File: src/rtl/ps2_key_event_fifo_if.sv
// Key-event stream between ps2_key_event_fifo and its consumer.
// The master presents the FIFO head entry and the slave pops it with ready.
interface ps2_key_event_fifo_if;
    logic       valid;
    logic       ready;
    logic [7:0] code;
    logic       ext;
    logic       make;

    modport master (output valid, output code, output ext, output make, input ready);
    modport slave  (input valid, input code, input ext, input make, output ready);
endinterface

File: src/rtl/ps2_key_event_fifo.sv
// PS/2 set-2 key event decoder with typematic-repeat suppression, press
// counter and a first-word-fall-through event queue.
module ps2_key_event_fifo #(
    parameter int FIFO_DEPTH      = 8,
    parameter int CNT_W           = 8,
    parameter int SUPPRESS_REPEAT = 1
) (
    input  logic                          clk,
    input  logic                          resetn,
    input  logic [7:0]                    kb_data,
    input  logic                          kb_ready,
    input  logic                          kb_overflow,
    output logic                          kb_nextdata_n,
    ps2_key_event_fifo_if.master          evt,
    output logic [7:0]                    cur_code,
    output logic                          cur_ext,
    output logic                          key_held,
    output logic [CNT_W-1:0]              press_cnt,
    output logic [$clog2(FIFO_DEPTH):0]   fifo_level,
    output logic                          err,
    input  logic                          clr_err
);
    localparam int AW = $clog2(FIFO_DEPTH);
    localparam int LW = AW + 1;

    typedef enum logic [1:0] {IDLE, ACK, SETTLE} state_t;

    typedef struct packed {
        logic       ext;
        logic [7:0] code;
        logic       make;
    } ev_t;

    state_t          state, state_nxt;
    logic [7:0]      byte_q;
    logic            ext_f, brk_f;

    ev_t             mem [FIFO_DEPTH];
    ev_t             head;
    logic [AW-1:0]   wr_ptr, rd_ptr;
    logic [LW-1:0]   level;

    // Decode signals, only meaningful while in ACK.
    logic            in_ack, is_e0, is_f0, is_junk, evt_hit, match, rpt, take, take_make;
    ev_t             new_ev;
    logic            full, pop, wr, drop;

    // Intake state register.
    always_ff @(posedge clk or negedge resetn) begin
        if (!resetn) state <= IDLE;
        else         state <= state_nxt;
    end

    // Intake next state; the pop strobe is low only for the ACK cycle.
    always_comb begin
        state_nxt     = state;
        kb_nextdata_n = 1'b1;
        case (state)
            IDLE:    if (kb_ready) state_nxt = ACK;
            ACK: begin
                kb_nextdata_n = 1'b0;
                state_nxt     = SETTLE;
            end
            SETTLE:  state_nxt = IDLE;
            default: state_nxt = IDLE;
        endcase
    end

    // Capture the offered byte when leaving IDLE.
    always_ff @(posedge clk or negedge resetn) begin
        if (!resetn)                       byte_q <= 8'h00;
        else if (state == IDLE && kb_ready) byte_q <= kb_data;
    end

    // Byte classification and repeat detection.
    always_comb begin
        in_ack    = (state == ACK);
        is_e0     = (byte_q == 8'hE0);
        is_f0     = (byte_q == 8'hF0);
        is_junk   = (byte_q == 8'h00) || (byte_q == 8'hAA) || (byte_q == 8'hEE) ||
                    (byte_q == 8'hFA) || (byte_q == 8'hFE) || (byte_q == 8'hFF);
        evt_hit   = in_ack && !is_e0 && !is_f0 && !is_junk;
        new_ev    = '{ext: ext_f, code: byte_q, make: ~brk_f};
        match     = ({ext_f, byte_q} == {cur_ext, cur_code});
        rpt       = (SUPPRESS_REPEAT != 0) && !brk_f && key_held && match;
        take      = evt_hit && !rpt;
        take_make = take && !brk_f;
    end

    // Prefix flags: E0/F0 accumulate, any other byte ends the sequence.
    always_ff @(posedge clk or negedge resetn) begin
        if (!resetn) begin
            ext_f <= 1'b0;
            brk_f <= 1'b0;
        end else if (in_ack) begin
            if (is_e0)      ext_f <= 1'b1;
            else if (is_f0) brk_f <= 1'b1;
            else begin
                ext_f <= 1'b0;
                brk_f <= 1'b0;
            end
        end
    end

    // Held-key tracking and press counter; these update even if the queue drops.
    always_ff @(posedge clk or negedge resetn) begin
        if (!resetn) begin
            cur_code  <= 8'h00;
            cur_ext   <= 1'b0;
            key_held  <= 1'b0;
            press_cnt <= '0;
        end else if (take_make) begin
            cur_code  <= byte_q;
            cur_ext   <= ext_f;
            key_held  <= 1'b1;
            press_cnt <= press_cnt + 1'b1;
        end else if (take && match) begin
            key_held  <= 1'b0;
        end
    end

    assign full = (level == LW'(FIFO_DEPTH));
    assign pop  = (level != '0) && evt.ready;
    assign wr   = take && (!full || pop);
    assign drop = take && full && !pop;

    // Queue storage; no reset needed since level gates every read.
    always_ff @(posedge clk) begin
        if (wr) mem[wr_ptr] <= new_ev;
    end

    // Pointers and occupancy; pointers wrap naturally at the power-of-two depth.
    always_ff @(posedge clk or negedge resetn) begin
        if (!resetn) begin
            wr_ptr <= '0;
            rd_ptr <= '0;
            level  <= '0;
        end else begin
            if (wr)  wr_ptr <= wr_ptr + 1'b1;
            if (pop) rd_ptr <= rd_ptr + 1'b1;
            case ({wr, pop})
                2'b10:   level <= level + 1'b1;
                2'b01:   level <= level - 1'b1;
                default: level <= level;
            endcase
        end
    end

    // Registered head so the outputs keep the last event once the queue empties.
    always_ff @(posedge clk or negedge resetn) begin
        if (!resetn)
            head <= '0;
        else if (wr && (level == '0 || (pop && level == LW'(1))))
            head <= new_ev;
        else if (pop && level > LW'(1))
            head <= mem[rd_ptr + 1'b1];
    end

    // Sticky error; a same-cycle set beats the clear.
    always_ff @(posedge clk or negedge resetn) begin
        if (!resetn)                  err <= 1'b0;
        else if (drop || kb_overflow) err <= 1'b1;
        else if (clr_err)             err <= 1'b0;
    end

    assign evt.valid  = (level != '0);
    assign evt.code   = head.code;
    assign evt.ext    = head.ext;
    assign evt.make   = head.make;
    assign fifo_level = level;
endmodule

File: src/flat_wrapper.sv
// flat-port wrapper written by rule: the top's interface ports become plain ports
module ps2_key_event_fifo_flat 
#(
    parameter int FIFO_DEPTH      = 8,
    parameter int CNT_W           = 8,
    parameter int SUPPRESS_REPEAT = 1
)
  (clk, resetn, kb_data, kb_ready, kb_overflow, kb_nextdata_n, cur_code, cur_ext, key_held, press_cnt, fifo_level, err, clr_err, evt_valid, evt_code, evt_ext, evt_make, evt_ready);
  ps2_key_event_fifo_if evt_i ();
  input  logic clk;
  input  logic resetn;
  input  logic [7:0] kb_data;
  input  logic kb_ready;
  input  logic kb_overflow;
  output logic kb_nextdata_n;
  output logic [7:0] cur_code;
  output logic cur_ext;
  output logic key_held;
  output logic [CNT_W-1:0] press_cnt;
  output logic [$clog2(FIFO_DEPTH):0] fifo_level;
  output logic err;
  input  logic clr_err;
  output wire logic [$bits(evt_i.valid)-1:0] evt_valid;
  output wire logic [$bits(evt_i.code)-1:0] evt_code;
  output wire logic [$bits(evt_i.ext)-1:0] evt_ext;
  output wire logic [$bits(evt_i.make)-1:0] evt_make;
  input wire logic [$bits(evt_i.ready)-1:0] evt_ready;
  assign evt_valid = evt_i.valid;
  assign evt_code = evt_i.code;
  assign evt_ext = evt_i.ext;
  assign evt_make = evt_i.make;
  assign evt_i.ready = evt_ready;
  ps2_key_event_fifo #(.FIFO_DEPTH(FIFO_DEPTH), .CNT_W(CNT_W), .SUPPRESS_REPEAT(SUPPRESS_REPEAT)) u_core (.clk(clk), .resetn(resetn), .kb_data(kb_data), .kb_ready(kb_ready), .kb_overflow(kb_overflow), .kb_nextdata_n(kb_nextdata_n), .evt(evt_i), .cur_code(cur_code), .cur_ext(cur_ext), .key_held(key_held), .press_cnt(press_cnt), .fifo_level(fifo_level), .err(err), .clr_err(clr_err));
endmodule
File: config.mk
export PLATFORM = ihp-sg13g2
export DESIGN_NAME = ps2_key_event_fifo_flat
export DESIGN_NICKNAME = d
export VERILOG_FILES = /design/src/rtl/ps2_key_event_fifo_if.sv /design/src/rtl/ps2_key_event_fifo.sv /design/src/flat_wrapper.sv
export SDC_FILE = /design/constraint.sdc
export NUM_CORES = 1
export LEC_CHECK = 0
export BUFFER_PORTS_ARGS = -buffer_cell sg13g2_buf_2
export CAP_MARGIN = 20
export CORE_UTILIZATION = 46
export DETAILED_ROUTE_END_ITERATION = 8
export PLACE_DENSITY = 0.68
export SLEW_MARGIN = 10
export SYNTH_ARGS = -nofsm -noshare
export SYNTH_HDL_FRONTEND = slang
export SYNTH_SLANG_ARGS = --single-unit
File: constraint.sdc
create_clock -name clk -period 1.6 [get_ports clk]
set_clock_uncertainty 0.2 [all_clocks]
set_input_delay 0 -clock clk [delete_from_list [all_inputs] [get_ports clk]]
set_output_delay 0 -clock clk [all_outputs]
set_load 0.02 [all_outputs]
* Word level (Yosys, flattened, before mapping) *
Memory sizes are Yosys's and may differ from the RTL's.
Index checks and enable logic that the tools add are counted.

word-level totals
  memories = 1
  word-level logic and storage cells = 95
  input bits = 14
  bits in writable memories = 80
  flip-flop bits (word level) = 51

operators by class
  eq/ne operators = 15
  add/sub/neg operators = 5
  reductions and logical operators = 41
  mux-type cells = 15
  bitwise logic cells = 2
  order comparisons = 1

memories
  name        words  width  read ports  clocked after Yosys merged registers in  wr ports  RTL line                  RTL
  u_core.mem  8      10     1           0                                        1         ps2_key_event_fifo.sv:38  ev_t mem [FIFO_DEPTH];

operators by type and width
  kind                                                                             count
  8-bit == test, second input constant                                             7
  10-bit 2-to-1 mux                                                                2
  1-bit logical AND                                                                16
  1-bit 2-to-1 mux                                                                 10
  9-bit == test                                                                    1
  8-bit by 1-bit adder with 8-bit output, second input constant                    1
  8-bit zero test                                                                  1
  1-bit logical OR                                                                 8
  4-bit case mux with 2 select lines                                               1
  2-bit nonzero test                                                               4
  1-bit zero test                                                                  7
  3-bit by 1-bit adder with 3-bit output, second input constant                    2
  4-bit by 1-bit adder with 4-bit output, second input constant                    1
  2-bit by 1-bit == test with 1-bit output, second input constant                  2
  4-bit by 1-bit == test with 1-bit output, second input constant                  1
  4-bit == test, second input constant                                             1
  4-bit by 1-bit greater-than comparator with 1-bit output, second input constant  1
  4-bit zero test                                                                  1
  2-bit case mux with 2 select lines                                               1
  2-bit AND reduction                                                              2
  4-bit nonzero test                                                               1
  4-bit by 1-bit subtractor with 4-bit output, second input constant               1
  2-bit == test, second input constant                                             1
  2-bit zero test                                                                  1
  4 further kinds                                                                  5

* Longest topological paths before layout *
Gate-level depths: netlist (run 1).

  word-level depth = 13
  mapped depth = 10
  gate-level depth less buffers = 6

* Worst setup path before layout (run 1) *
Ideal clock, no wire load.

  path type = reg-to-reg
  start = reg u_core.byte_q[6]
  end = mem u_core.mem[7][5] (netlist name)
  setup slack = -0.051 ns
  arrival = 1.329 ns
  setup time = 0.122 ns
  data required time = 1.278 ns
  buffers on the path = 3
  cell stages (with the launch flop) = 10
  cells stage by stage = dfrbpq_1 -> buf_8 -> and3_2 -> o21ai_1 -> nand2_2 -> nor4_2 -> buf_8 -> and4_1 -> buf_8 -> mux2_1

on the way
  cells in the longest elaborated chain, start to end = 12
  elaborated cells between the ends (all ways) = 26
  those cells by class = eq/ne: 8; mux: 2; reduce/logical: 16

RTL lines
  what                                                     RTL line                   RTL
  from (decl)                                              ps2_key_event_fifo.sv:35   logic [7:0] byte_q;
  from (signal assigned)                                   ps2_key_event_fifo.sv:72   else if (state == IDLE && kb_ready) byte_q <= kb_data;
  8-bit == test / 8-bit zero test (equally long branches)  ps2_key_event_fifo.sv:80   is_junk = (byte_q == 8'h00) || (byte_q == 8'hAA) || (byte_q == 8'hEE) ||
  1-bit logical OR (3 in a row)                            ps2_key_event_fifo.sv:80
  1-bit logical OR (2 in a row)                            ps2_key_event_fifo.sv:81   (byte_q == 8'hFA) || (byte_q == 8'hFE) || (byte_q == 8'hFF);
  1-bit zero test                                          ps2_key_event_fifo.sv:82   evt_hit = in_ack && !is_e0 && !is_f0 && !is_junk;
  1-bit logical AND                                        ps2_key_event_fifo.sv:82
  1-bit logical AND *                                      ps2_key_event_fifo.sv:86   take = evt_hit && !rpt;
  1-bit logical AND *                                      ps2_key_event_fifo.sv:124  assign wr = take && (!full || pop);
  1-bit 2-to-1 mux *                                       ps2_key_event_fifo.sv:129  if (wr) mem[wr_ptr] <= new_ev;
  1-bit 2-to-1 mux (implied by the code) *                 ps2_key_event_fifo.sv:129
  to (decl)                                                ps2_key_event_fifo.sv:38

Every way passes the cells marked *; elsewhere a longest branch is shown, timed or not.

* Worst setup path in the final report (run 1) *
  start = reg u_core.byte_q[4]
  end = mem u_core.mem[4][1] (netlist name)

Same word-level chain as after synthesis.

==> impl_metrics.py, run 1 <==
metrics = {
    "critical_path": {
        "ff2ff_path_depth": 11,
        "cp.arrival_ps": 1820,
        "crit_path_start_kind": "flip-flop",
        "timing.critical_path.fanout_max": 7,
        "worstPathRequired_ps": 1640,
        "critPathCaptureType": "flip-flop",
        "criticalPathCategory": "reg2reg",
    },
    "finish": {
        "finish.utilization_pct": 62.40,
        "antennaDiodeCount": 0,
        "multi_input_combinational_cell_area_um2": 4360,
        "final_area_um2": 15130,
        "finish.net_count": 769,
        "syn_to_final_growth_pct": 33.84,
        "layout_cell_share_with_drive_strength_beyond_1_pct": 23.09,
        "final-seq-area_um2": 6445,
        "fillCellCount": 1114,
    },
    "synthesis": {
        "synthesis.area_per_instance_um2": 23.80,
        "synth_flop_cell": "dfrbpq_1",
        "ys_ff_latch": 131,
        "synth_cell_type_count": 35,
        "synth.cells.most_frequent": "dfrbpq_1, mux2_1, inv_1",
        "synth.area.mux_share_pct": 23.75,
        "yosys.area.top_type_share_pct": 56.76,
        "library_cell_with_the_largest_summed_area_after_synthesis": "dfrbpq_1",
        "synth_comb_area_leader": "multiplexers",
        "yosys.cell_count.top_type": "dfrbpq_1",
        "synth-xor-area-share_pct": 3.209,
        "post_synth_inst_count": 475,
        "synth_area_leaders": "dfrbpq_1, mux2_1, mux4_1",
        "syn-cell-area_um2": 11310,
        "synth_compound_gate_area_share_pct": 3.801,
        "synth_sequential_area_ratio_pct": 56.76,
        "synth.yosys.warnings": 1,
        "simple_logic_cell_fraction_of_the_synthesized_area_pct": 7.285,
    },
    "worst_hold_path": {
        "hold_path_depth": 5,
        "min-delay-path-class": "in2reg",
    },
    "job": {
        "drv_cap": 0,
    },
    "outcome": {
        "run_status": "finished with violations",
        "violations": "fanout limit, setup timing",
    },
    "placed_design": {
        "dpl.hpwl_um": 14920,
        "port-buffer-count": 48,
        "post_dp_cell_area_um2": 12820,
        "gp_routability_congestion": 0.4421,
    },
    "grt": {
        "grt_max_degree": 17,
        "gr-total-overflow": 0,
        "grt_first_pass_wirelength_um": 33030,
        "metal4_resource_use_gr_pct": 0.4000,
        "grt_antenna_before_repair": 0,
        "use_metal2_pct": 19.38,
        "globalRoute.busiestLayer": "Metal2",
        "gr-usage-metal3_pct": 12.40,
        "overall_routing_resource_usage_pct": 7.856,
        "first_global_vias": 4837,
    },
    "drt": {
        "detail_route.iter0.violations": 244,
        "wl_um": 21250,
        "vias_per_cell": 5.929,
        "route.detailed.wl_per_inst_um": 28.03,
        "antenna_left": 0,
        "drcViolationCount": 0,
        "vias": 4494,
        "drt_pre_antenna_iters": 4,
    },
    "power_and_ir_drop": {
        "worst_ir_drop_vdd_mv": 6.499,
        "power_density_nw_per_um2": 995.1,
        "static-leakage-power_uw": 0.7075,
        "p_total_uw": 15060,
    },
    "clocking": {
        "worst_skew_pair.late_latency_ps": 370,
        "tritoncts.num_buffers": 49,
        "clockRootBuffer": "buf_8",
        "cts.clk_slew.worst_paths_ps": 20,
        "tritoncts_sinks": 131,
        "tritoncts": "built",
        "cts.htree.levels": 5,
        "cts_max_path_buffers": 3,
    },
    "sta": {
        "rsz0062_at_grt": "true",
        "setup_viol": 112,
        "timing.final.crit_share_pct": 111.6,
        "setup_slack_ps": -184.9,
        "finalMaxSlewViolations": 0,
        "fanout_violations": 1,
        "setup_tns_ps": -13060,
        "period_needed_ps": 1785,
        "relSlewSlack_pct": 87.71,
        "final-hold-violation-count": 0,
        "final.hold.worst_slack_ps": 25.47,
        "transition_time_at_the_pin_with_the_least_slew_margin_ps": 308.2,
        "timing.fmax_ghz": 0.5602,
    },
    "floorplan": {
        "die_w_um": 191.8,
        "die_boundary_height_um": 191.8,
        "boundaryPins": 49,
        "tapCellCount": 0,
        "floorplan.initialDensity_pct": 46.63,
        "num_rows": 41,
        "fp.dieArea_um2": 36780,
        "design.core.area_um2": 24250,
    },
}
==> layout make-up <==
type	count	share of cell area, %
repair buffers	195	13.80
inverters	23	0.8272
clock buffers	51	10.03
tie cells	80	3.836
multi-input cells	275	28.81
clock inverters	3	0.1079
flip-flops and latches	131	42.58
==> critical path: stages (launching register included) <==
cell      delay [ps]
dfrbpq_2         190
buf_1             80
xor2_1           130
nor3_2            70
and4_2           120
nor4_2           150
buf_4            150
buf_2             90
buf_8             70
and3_2           160
buf_8            100
mux2_1           160
==> flip-flops by register name, indices dropped and copies added (netlist names) <==
signal	flops
u_core.mem	80
u_core.rd_ptr	3
u_core.key_held	1
u_core.press_cnt	8
u_core.evt.ext	1
u_core.fifo_level	4
u_core.brk_f	1
u_core.wr_ptr	3
u_core.evt.code	8
u_core.state	2
u_core.evt.make	1
u_core.err	1
u_core.byte_q	8
u_core.cur_code	8
u_core.ext_f	1
u_core.cur_ext	1
==> worst paths after layout <==
kind                                               endpoint                            start  slack, ps
min                                  u_core.err$_DFFE_PN0P_                          clr_err         30
min in group asynchronous  u_core.fifo_level[0]$_DFFE_PN0P_                           resetn         50
max                              u_core.mem[4][1]$_DFFE_PP_     u_core.byte_q[4]$_DFFE_PN0P_       -180
min reg2reg                 u_core.press_cnt[7]$_DFFE_PN0P_  u_core.press_cnt[7]$_DFFE_PN0P_         90
max in group asynchronous       u_core.state[1]$_DFFE_PN0P_                           resetn        680
max reg2reg                      u_core.mem[4][1]$_DFFE_PP_     u_core.byte_q[4]$_DFFE_PN0P_       -180
==> placed cells by master, fill, tap and decap left out, drive strengths merged, types with 2 or more instances in the layout <==
| cell type | netlist | layout |
|---|---|---|
| buf | 45 | 218 |
| dfrbpq | 131 | 131 |
| mux2 | 106 | 106 |
| tiehi | 1 | 80 |
| dlygate4sd3 | 0 | 28 |
| inv | 23 | 26 |
| mux4 | 20 | 20 |
| o21ai | 16 | 16 |
| nor2 | 14 | 14 |
| nand2 | 14 | 14 |
| xnor2 | 13 | 13 |
| xor2 | 12 | 12 |
| a21oi | 11 | 11 |
| nand3 | 8 | 8 |
| nor4 | 8 | 8 |
| nand2b | 7 | 7 |
| a221oi | 7 | 7 |
| nor2b | 7 | 7 |
| a22oi | 6 | 6 |
| and3 | 6 | 6 |
| nor3 | 6 | 6 |
| nand4 | 5 | 5 |
| and4 | 4 | 4 |
| or3 | 2 | 2 |
==> report_power, final <==
group          total, µW  switching (µW)  internal [µW]
combinational       3960            1730           2220
clock               4190            1210           2980
sequential          6910             545           6370
total              15100            3490          11600
==> routing by layer <==
metal	up-vias	routed length [µm]
Metal3	103	9191
Metal4	0	618
Metal5	-	0
Metal1	2296	-
Metal2	2095	11440
==> stage by stage <==
stage	setup WS [ps]	std cells
floorplan	-6.517	554
global placement	-157.6	660
detailed placement	-196.1	660
CTS	-98.99	746
global route	-265.0	758
finish	-184.9	758
==> repair_timing <==
item | in CTS | in global routing
hold endpoints to repair | 36 | 0
pin swaps | 9 | 10
resized for setup | 19 | 17
setup endpoints to repair | 112 | 118
hold buffers | 28 | 0
setup buffers | 5 | 12
==> kinds of logic (layout without fill, tap and decap cells) <==
logic type,Yosys count,after routing
XOR/XNOR,25,25
flip-flops,131,131
other,1,80
AO/OA/AOI/OAI,41,41
multiplexers,126,126
buffers and inverters,68,272
AND/OR/NAND/NOR,83,83
(Power assumes the default switching activity.)
==> run 2: changes to the inputs <==
--- a/config.mk
+++ b/config.mk
@@ -5,11 +5,12 @@
 export SDC_FILE = /design/constraint.sdc
 export NUM_CORES = 1
 export LEC_CHECK = 0
+export ABC_AREA = 1
 export BUFFER_PORTS_ARGS = -buffer_cell sg13g2_buf_2
 export CAP_MARGIN = 20
 export CORE_UTILIZATION = 46
 export DETAILED_ROUTE_END_ITERATION = 8
-export PLACE_DENSITY = 0.68
+export PLACE_DENSITY = 0.66
 export SLEW_MARGIN = 10
 export SYNTH_ARGS = -nofsm -noshare
 export SYNTH_HDL_FRONTEND = slang
==> constraint.sdc (replaced) <==
create_clock -name clk -period 1.7 [get_ports clk]
set_clock_uncertainty 0.2 [all_clocks]
set_input_delay 0 -clock clk [delete_from_list [all_inputs] [get_ports clk]]
set_output_delay 0 -clock clk [all_outputs]
set_load 0.02 [all_outputs]
==> run 2 against run 1 <==
The flow still finishes with violations (fanout limit, setup timing). Routed wire length rose by 14%. Clock power fell by 6.0%. Area after synthesis fell by 0.88%. Final area rose by 1.4%. Largest power group unchanged. Non-clock buffer count fell by 5. Combinational power fell by 8.1%. Total power fell by 6.1%. Synthesized cell count rose by 47%.
==> impl_metrics.py, run 2 <==
metrics = {
    "clocking": {
        "cts_max_path_buffers": 3,
        "tritoncts_sinks": 131,
        "worst_skew_pair.late_latency_ps": 370,
        "tritoncts": "built",
        "cts.clk_slew.worst_paths_ps": 20,
        "tritoncts.num_buffers": 49,
        "clockRootBuffer": "buf_8",
        "cts.htree.levels": 5,
    },
    "floorplan": {
        "tapCellCount": 0,
        "die_boundary_height_um": 191.1,
        "boundaryPins": 49,
        "floorplan.initialDensity_pct": 47.66,
        "design.core.area_um2": 23510,
        "die_w_um": 191.1,
        "num_rows": 40,
        "fp.dieArea_um2": 36520,
    },
    "critical_path": {
        "timing.rr.end": "u_core.mem[5][1]$_DFFE_PP_",
        "path_cells": "nor2_1 > nand2_2 > inv_1 > a21oi_2 > nand2_2 > nor2_2 > nand3_1 > nor2_2 > buf_2 > nand2_2 > buf_8 > buf_16 > o21ai_1",
        "cp_slowest_cell": "dfrbpq_2",
        "critical-path-top-cell-by-count": "nand2_2",
        "critPathCaptureType": "flip-flop",
        "critPathBufInv": 4,
        "crit_path_start_kind": "flip-flop",
        "cp.arrival_ps": 1740,
        "regToRegStartpoint": "u_core.byte_q[2]$_DFFE_PN0P_",
        "worstPathRequired_ps": 1720,
        "criticalPathCategory": "reg2reg",
        "cpPeakStageDelay_ps": 210,
        "ff2ff_path_depth": 13,
        "timing.critical_path.fanout_max": 6,
        "worst-r2r-setup-slack_ps": -20,
        "worst_path_dominant_cell_family": "simple AND/OR/NAND/NOR gates",
    },
    "synthesis": {
        "post_synth_inst_count": 697,
        "yosys.cell_count.top_type": "nand2_1",
        "synth_sequential_area_ratio_pct": 57.27,
        "synth_area_leaders": "dfrbpq_1, nand2_1, o21ai_1",
        "synthesis.area_per_instance_um2": 16.08,
        "syn-cell-area_um2": 11210,
        "ys_ff_latch": 131,
        "library_cell_with_the_largest_summed_area_after_synthesis": "dfrbpq_1",
        "yosys.area.top_type_share_pct": 57.27,
        "synth.yosys.warnings": 1,
        "synth_cell_type_count": 28,
        "synth.cells.most_frequent": "nand2_1, dfrbpq_1, o21ai_1",
        "synth_flop_cell": "dfrbpq_1",
    },
    "placed_design": {
        "gp_routability_congestion": 0.5055,
        "port-buffer-count": 48,
        "dpl.hpwl_um": 17270,
        "pre_cts_ws_ps": -39.47,
        "post_dp_cell_area_um2": 12710,
    },
    "finish": {
        "syn_to_final_growth_pct": 36.90,
        "final-seq-area_um2": 6436,
        "most_frequent_cells_in_the_layout": "nand2_1, dfrbpq_1, tiehi",
        "layout_cell_share_with_drive_strength_beyond_1_pct": 20.98,
        "finish.utilization_pct": 65.25,
        "largest_register_ffs": 80,
        "final_area_um2": 15340,
        "fillCellCount": 1129,
        "layout.cells.most_common": "nand2_1",
        "regMostFlops": "u_core.mem",
        "antennaDiodeCount": 0,
        "multi_input_combinational_cell_area_um2": 4297,
        "finish.net_count": 990,
    },
    "job": {
        "drv_cap": 0,
    },
    "drt": {
        "drt_pre_antenna_iters": 4,
        "vias": 5566,
        "wl_um": 24150,
        "antenna_left": 0,
        "vias_per_cell": 5.697,
        "route.detailed.wl_per_inst_um": 24.71,
        "detail_route.iter0.violations": 236,
        "drcViolationCount": 0,
    },
    "sta": {
        "finalMaxSlewViolations": 0,
        "timing.fmax_ghz": 0.5813,
        "period_needed_ps": 1720,
        "fanout_violations": 1,
        "relSlewSlack_pct": 87.81,
        "setup_viol": 1,
        "final-hold-violation-count": 0,
        "transition_time_at_the_pin_with_the_least_slew_margin_ps": 305.7,
        "setup_slack_ps": -20.18,
        "setup_tns_ps": -20.18,
        "rsz0062_at_grt": "true",
        "timing.final.crit_share_pct": 101.2,
    },
    "power_and_ir_drop": {
        "worst_ir_drop_vdd_mv": 40.55,
        "power_switching_share_pct": 27.31,
        "p_total_uw": 14140,
        "pwr-share-comb_pct": 25.8,
        "pwr-share-clk_pct": 27.9,
        "power_density_nw_per_um2": 921.5,
        "power.internal_uw": 10280,
        "p_seq_share_pct": 46.3,
        "sw_pwr_uw": 3861,
        "static-leakage-power_uw": 0.6372,
    },
    "grt": {
        "overall_routing_resource_usage_pct": 8.913,
        "gr-total-overflow": 0,
        "grt_first_pass_wirelength_um": 37470,
        "grt_antenna_before_repair": 0,
        "first_global_vias": 5766,
        "grt_max_degree": 17,
    },
    "outcome": {
        "violations": "fanout limit, setup timing",
        "run_status": "finished with violations",
    },
    "worst_hold_path": {
        "min-delay-path-class": "in2async",
    },
}
[run 2: cell count changes after synthesis, moves of 7 or more]
cell and delta:
a21oi_1 +18, a22oi_1 +20, inv_1 +14, mux2_1 -106, mux4_1 -20, nand2_1 +226
nand4_1 +11, nor2_1 +18, o21ai_1 +56, xor2_1 -7
[run 2: worst max-delay path by stage]
stage                                endpoint  depth (start not counted)                    startpoint  slack, ps
5_1_grt            u_core.mem[7][5]$_DFFE_PP_                         12  u_core.byte_q[2]$_DFFE_PN0P_        -60
2_1_floorplan      u_core.mem[3][9]$_DFFE_PP_                         11   u_core.state[0]$_DFFE_PN0P_        120
3_5_place_dp   u_core.evt.code[6]$_DFFE_PN0P_                         13  u_core.byte_q[2]$_DFFE_PN0P_        -40
6_report           u_core.mem[5][1]$_DFFE_PP_                         13  u_core.byte_q[2]$_DFFE_PN0P_        -20
3_3_place_gp   u_core.evt.code[6]$_DFFE_PN0P_                         13  u_core.byte_q[2]$_DFFE_PN0P_        -10
4_1_cts            u_core.mem[7][8]$_DFFE_PP_                         12  u_core.byte_q[2]$_DFFE_PN0P_        -40
[run 2: through the flow]
stage          std cells  hold WS [ps]
2_1_floorplan        776        -103.0
3_5_place_dp         871        -27.84
3_3_place_gp         871        -30.88
5_1_grt              977         23.86
6_report             977         41.19
4_1_cts              958         25.46
[run 2: final cells by class]
cell class                 count  share of cell area (%)
inverter                      41                   1.608
clock buffer                  49                   9.804
tie                           80                   3.784
clock inverter                 3                  0.1064
timing repair buffer         190                   14.75
sequential                   131                   41.95
multi-input combinational    483                   28.00
[run 2: logic make-up after synthesis]
kind of cell | share of synthesized area, %
other | 0.06476
AND/OR/NAND/NOR | 22.78
AO/OA/AOI/OAI | 11.75
flip-flops | 57.27
buffers and inverters | 5.553
XOR/XNOR | 2.590
[run 2: power groups by stage]
stage | Clock [µW] | Combinational (µW) | Sequential [µW]
floorplan | 0 | 1980 | 6510
global placement | 0 | 3230 | 6510
detailed placement | 0 | 3310 | 6550
CTS | 3950 | 3390 | 6530
global route | 4130 | 4050 | 6660
finish | 3940 | 3640 | 6550
[run 2: routing by layer]
layer	vias up	track usage, %	routed length (µm)	share of wire (%)
Metal1	2879	-	-	-
Metal2	2575	21.56	12830	53
Metal3	112	14.57	10550	44
Metal4	0	0.2566	773	3.2
Metal5	-	0	0	0
[run 2: what timing repair did]
| action | CTS | global route |
|---|---|---|
| pin swaps | 2 | 10 |
| setup buffers | 2 | 21 |
| hold buffers | 33 | 0 |
| endpoints found under the hold margin | 45 | 0 |
| endpoints found under the setup margin | 25 | 107 |
| resized for setup | 3 | 83 |
